File: config.mk
export PLATFORM = asap7
export DESIGN_NAME = rsa_operand_sequencer
export DESIGN_NICKNAME = d
export VERILOG_FILES = /design/src/rtl/rsa_operand_sequencer.sv
export SDC_FILE = /design/constraint.sdc
export NUM_CORES = 2
export LEC_CHECK = 0
export ABC_AREA = 0
export BUFFER_PORTS_ARGS = -buffer_cell BUFx2_ASAP7_75t_R
export CAP_MARGIN = 20
export CORE_AREA = 1.2 1.2 55.4 55.6
export CORNER = BC
export CTS_BUF_LIST = BUFx2_ASAP7_75t_R
export DETAILED_ROUTE_END_ITERATION = 8
export DIE_AREA = 0 0 56.6 56.8
export PLACE_DENSITY_LB_ADDON = 0.1
export SLEW_MARGIN = 5
export SYNTH_ARGS = -nofsm -noshare
export SYNTH_HDL_FRONTEND = slang
export SYNTH_SLANG_ARGS = --single-unit
File: constraint.sdc
# times in ps, capacitances in fF
create_clock -name clk -period 595 [get_ports clk]
set_input_delay 59.5 -clock clk [delete_from_list [all_inputs] [get_ports clk]]
set_output_delay 59.5 -clock clk [all_outputs]
set_load 5 [all_outputs]
File: src/rtl/rsa_operand_sequencer.sv
// Word-serial sequencer for the wide RSA core. It assembles the p/q operands from host beats,
// issues a one-cycle start pulse, waits for done with a timeout, and then streams the result out.
module rsa_operand_sequencer #(
  parameter int unsigned DATA_WIDTH = 32,
  parameter int unsigned MAX_DATA   = 512,
  parameter int unsigned TIMEOUT    = 65536
) (
  input  logic                  clk,
  input  logic                  rst,
  input  logic                  in_valid,
  output logic                  in_ready,
  input  logic [DATA_WIDTH-1:0] p_in,
  input  logic [DATA_WIDTH-1:0] q_in,
  output logic [MAX_DATA-1:0]   op_p,
  output logic [MAX_DATA-1:0]   op_q,
  output logic                  core_start,
  input  logic                  core_done,
  input  logic [MAX_DATA-1:0]   core_m,
  output logic                  out_valid,
  input  logic                  out_ready,
  output logic [DATA_WIDTH-1:0] m_out,
  output logic                  busy,
  output logic                  err
);

  localparam int unsigned WORDS   = MAX_DATA / DATA_WIDTH;
  localparam int unsigned CNT_W   = $clog2(WORDS + 1);
  localparam int unsigned TIMER_W = 32;

  localparam logic [CNT_W-1:0]   LAST_WORD   = CNT_W'(WORDS - 1);
  localparam logic [TIMER_W-1:0] TIMER_LIMIT = TIMER_W'(TIMEOUT - 1);
  localparam logic [TIMER_W-1:0] TIMER_MAX   = '1;
  localparam bit                 TIMEOUT_EN  = (TIMEOUT != 0);

  typedef enum logic [2:0] {
    S_LOAD,
    S_START,
    S_WAIT,
    S_UNLOAD,
    S_ERROR
  } state_e;

  state_e                 state_q;
  logic [CNT_W-1:0]       word_cnt_q;
  logic [TIMER_W-1:0]     timer_q;
  logic [TIMER_W-1:0]     timer_d;
  logic [MAX_DATA-1:0]    op_p_q;
  logic [MAX_DATA-1:0]    op_q_q;
  logic [MAX_DATA-1:0]    result_q;
  logic [DATA_WIDTH-1:0]  m_out_q;
  logic                   in_ready_q;
  logic                   core_start_q;
  logic                   out_valid_q;
  logic                   busy_q;
  logic                   err_q;
  logic                   in_beat_c;
  logic                   out_beat_c;

  // Handshake qualifiers and saturating wait-timer increment
  assign in_beat_c  = in_valid && in_ready_q;
  assign out_beat_c = out_valid_q && out_ready;
  assign timer_d    = (timer_q == TIMER_MAX) ? timer_q : timer_q + TIMER_W'(1);

  // Sequencer state, operand/result shift registers and registered outputs
  always_ff @(posedge clk) begin
    if (rst) begin
      state_q      <= S_LOAD;
      word_cnt_q   <= '0;
      timer_q      <= '0;
      op_p_q       <= '0;
      op_q_q       <= '0;
      result_q     <= '0;
      m_out_q      <= '0;
      in_ready_q   <= 1'b0;
      core_start_q <= 1'b0;
      out_valid_q  <= 1'b0;
      busy_q       <= 1'b0;
      err_q        <= 1'b0;
    end else begin
      core_start_q <= 1'b0;
      case (state_q)
        S_LOAD: begin
          in_ready_q <= 1'b1;
          if (in_beat_c) begin
            // New word enters at the top so the first beat ends up least significant
            op_p_q <= {p_in, op_p_q[MAX_DATA-1:DATA_WIDTH]};
            op_q_q <= {q_in, op_q_q[MAX_DATA-1:DATA_WIDTH]};
            busy_q <= 1'b1;
            if (word_cnt_q == LAST_WORD) begin
              word_cnt_q   <= '0;
              state_q      <= S_START;
              core_start_q <= 1'b1;
              in_ready_q   <= 1'b0;
            end else begin
              word_cnt_q <= word_cnt_q + CNT_W'(1);
            end
          end
        end
        S_START: begin
          timer_q <= '0;
          state_q <= S_WAIT;
        end
        S_WAIT: begin
          timer_q <= timer_d;
          // A done arriving on the final timeout cycle still counts as success
          if (core_done) begin
            result_q    <= core_m;
            m_out_q     <= core_m[DATA_WIDTH-1:0];
            out_valid_q <= 1'b1;
            state_q     <= S_UNLOAD;
          end else if (TIMEOUT_EN && (timer_q == TIMER_LIMIT)) begin
            err_q   <= 1'b1;
            state_q <= S_ERROR;
          end
        end
        S_UNLOAD: begin
          if (out_beat_c) begin
            result_q <= {{DATA_WIDTH{1'b0}}, result_q[MAX_DATA-1:DATA_WIDTH]};
            m_out_q  <= result_q[2*DATA_WIDTH-1:DATA_WIDTH];
            if (word_cnt_q == LAST_WORD) begin
              word_cnt_q  <= '0;
              out_valid_q <= 1'b0;
              in_ready_q  <= 1'b1;
              busy_q      <= 1'b0;
              state_q     <= S_LOAD;
            end else begin
              word_cnt_q <= word_cnt_q + CNT_W'(1);
            end
          end
        end
        S_ERROR: begin
          err_q       <= 1'b1;
          in_ready_q  <= 1'b0;
          out_valid_q <= 1'b0;
        end
        default: begin
          state_q <= S_LOAD;
        end
      endcase
    end
  end

  assign in_ready   = in_ready_q;
  assign op_p       = op_p_q;
  assign op_q       = op_q_q;
  assign core_start = core_start_q;
  assign out_valid  = out_valid_q;
  assign m_out      = m_out_q;
  assign busy       = busy_q;
  assign err        = err_q;

endmodule

==> results.txt <==
Status: finished clean
Area grow syn2layout: 35.44%
ANT cells: 0
Sw Pwr: 4.331 mW
Core area: 2922 um2
Gate power share: 0.352
Post-Syn Instances: 7118
Die Height: 56.80 um
Share of layout cells above drive strength 1: 0.5802
Post-Layout Cell Count: 12165
Die X: 56.60 um
RSZ-0062 raised after global routing: false
Initial core utilization: 0.3349
YS warnings: 1
TritonCTS Buffers: 298
GPL Wtd Cong: 0.6093
Clock skew after layout: 14.55 ps
Avg WL per Cell: 2.947 um
Post-Route WL: 35.85 mm
Sequential fraction of the synthesis area: 0.4712
Clk buf depth: 4
CTS clock-pin slew for the worst setup and hold paths: 18 ps
Pwr Total: 12.19 mW
M3 usage: 0.2295
H-tree levels: 5
Achievable Freq: 2402 MHz
Largest net degree at the start of global routing: 149
Max-slew violation count: 0
GR peak layer: M2
DRC: 0
Flop pwr share: 0.437
DR iter-0 viols: 1756
Peak VDD IR: 3093 uV
Final hold slack: 23.19 ps
WS Path Type: reg -> reg
Overflow after GRT: 0
Worst setup EP type: flip-flop
Skew-Pair Late Insertion Delay: 123 ps
Syn_area_per_cell: 0.1375 um2
Crit-path max FO: 104
Final Worst Setup Slack: 178.8 ps
Pwr dens: 9198 nW/um2
CTS resizes: 0
Final Hold Vio Count: 0
Final net count: 11954
I/O pin total: 1642
Crit path required time: 705 ps
Cell-internal power: 7.857 mW
Setup TNS: 0 ps
Synth Cell Area: 978.4 um2
Minimum clock period after layout: 416.2 ps
Routed Antenna Nets: 0
FP Rows: 200
Design area: 1325 um2
Worst-margin pin slew: 266.4 ps
Placed cell areas: 1080 um2
Root buf cell: BUFx2
Final setup fails: 0
Total number of vias: 86932
GRT Total Usage: 0.1244
CTS tree: built
Max_cap viols: 0
Placed cell count: 8813
Sw Share: 0.3553
PortBufs: 1641
Post-synthesis cell type count: 34
First-pass GRT wire length: 48.39 mm
Syn_nets: 7699
Grt M2 use: 0.2758
DR pass1 iterations: 4
Critical Path AT: 526 ps
Clock sinks: 1581
Slew headroom: 0.1674
Synthesized flop and latch total: 1581
Detailed placer's ending HPWL: 26.12 mm
DR vias/cell: 7.146
Number of global-route vias before repair: 72898
M4 Track Usage GR: 0.06613
Pleak: 803.8 nW
Die area: 3215 um2
Clock share of power: 0.211
CP Launch Type: flip-flop
Pre-CTS setup slack: 233.2 ps
Final core occ: 0.4535
Final Cycle Share: 0.6996
HP Class: in -> reg
## state kept, by name, indices dropped and copies added (netlist names)
register    cells
word_cnt_q      5
state_q         3
in_ready        1
err             1
timer_q        32
op_q          512
result_q      512
out_valid       1
core_start      1
busy            1
op_p          512
## area by class of cell
cell class | instances | area [um2]
clock buffer | 433 | 31.57
inverter | 1108 | 48.51
fill | 15636 | 1597
multi-input combinational | 3758 | 419.2
clock inverter | 57 | 3.907
tap | 602 | 17.55
sequential | 1581 | 461.0
timing repair buffer | 4626 | 343.4
## Yosys cell counts (all sizes together)
cell type | n | area, um2
INV | 1108 | 48.48
AO33 | 1 | 0.1458
OA211 | 1513 | 176.5
OAI21 | 16 | 1.866
AND3 | 13 | 1.166
AND4 | 6 | 0.6124
AO22 | 1 | 0.1312
OA21 | 9 | 0.9185
OR2 | 13 | 1.137
NOR2 | 11 | 0.9623
AND2 | 41 | 3.587
OR4 | 21 | 2.143
OR3 | 27 | 2.362
AO32 | 33 | 3.849
OAI22 | 1 | 0.1458
AOI21 | 11 | 1.283
AOI221 | 4 | 0.8165
XOR2 | 4 | 0.6415
OR5 | 9 | 1.050
AO211 | 1 | 0.2333
AO21 | 18 | 1.589
XNOR2 | 1 | 0.1604
BUF | 671 | 49.81
DFFHQN | 1581 | 461.0
AOI211 | 482 | 84.33
NOR3 | 2 | 0.4520
NAND2 | 1519 | 132.9
OA22 | 1 | 0.1458
## layer usage
metal	up-vias	wire length (um)
M7	-	0
M6	0	0
M5	8	2035
M4	1440	4501
M3	5174	15860
M2	47748	13450
M1	32562	-
## power by group through the flow
stage	registers (mW)	clock network [mW]	logic, mW
floorplan	5.41	0	2.77
global route	5.35	2.76	4.47
CTS	5.32	2.61	4.07
finish	5.32	2.58	4.29
detailed placement	5.47	0	3.65
global placement	5.47	0	3.64
## critical path, cell delays in order (launching register included)
cell and delay, ps:
DFFHQNx1 64, INVx2 17, OR3x4 46, BUFx6f 31, BUFx3 69, NAND2x1 22
BUFx2 16, OA211x2 19, BUFx2 14, AOI211x1 7, BUFx2 21
## worst paths after layout
path | start | to | slack (ps) | depth (start not counted)
worst max-delay path | state_q[2]$_SDFFE_PP0P_ | result_q[468]$_SDFFE_PP0P_ | 179 | 10
worst min-delay path | core_m[363] | result_q[363]$_SDFFE_PP0P_ | 23 | 8
worst max register to register | state_q[2]$_SDFFE_PP0P_ | result_q[468]$_SDFFE_PP0P_ | 179 | 10
worst min register to register | err$_SDFFE_PP0P_ | err$_SDFFE_PP0P_ | 37 | 1
## kinds of logic after synthesis
| kind of cell | after synthesis | synth area share |
|---|---|---|
| xor gates and xnor gates | 5 | 0.0008196 |
| DFF | 1581 | 0.4712 |
| AOI/OAI and AO/OA | 2091 | 0.2779 |
| buffers and inverters | 1779 | 0.1005 |
| and+or+nand+nor | 1662 | 0.1496 |
## cells in the final DEF, fill, tap and decap left out, types with 11 or more instances in the layout
master	instances
BUFx2	4932
DFFHQNx1	1581
NAND2x1	1519
OA211x2	1513
INVx1	1106
AOI211x1	482
BUFx3	67
BUFx6f	55
AND2x2	41
INVx2	36
AO32x1	33
OR3x1	26
OR4x1	20
AO21x1	16
OAI21x1	16
INVx4	14
OR2x2	13
AND3x1	11
AOI21x1	11
NOR2x1	11
## repair_timing
action                                  CTS  global route
endpoints found under the hold margin   582           295
setup buffers                             0             0
hold buffers                           1862           997
No activity file was read; power rests on OpenSTA's default activity.
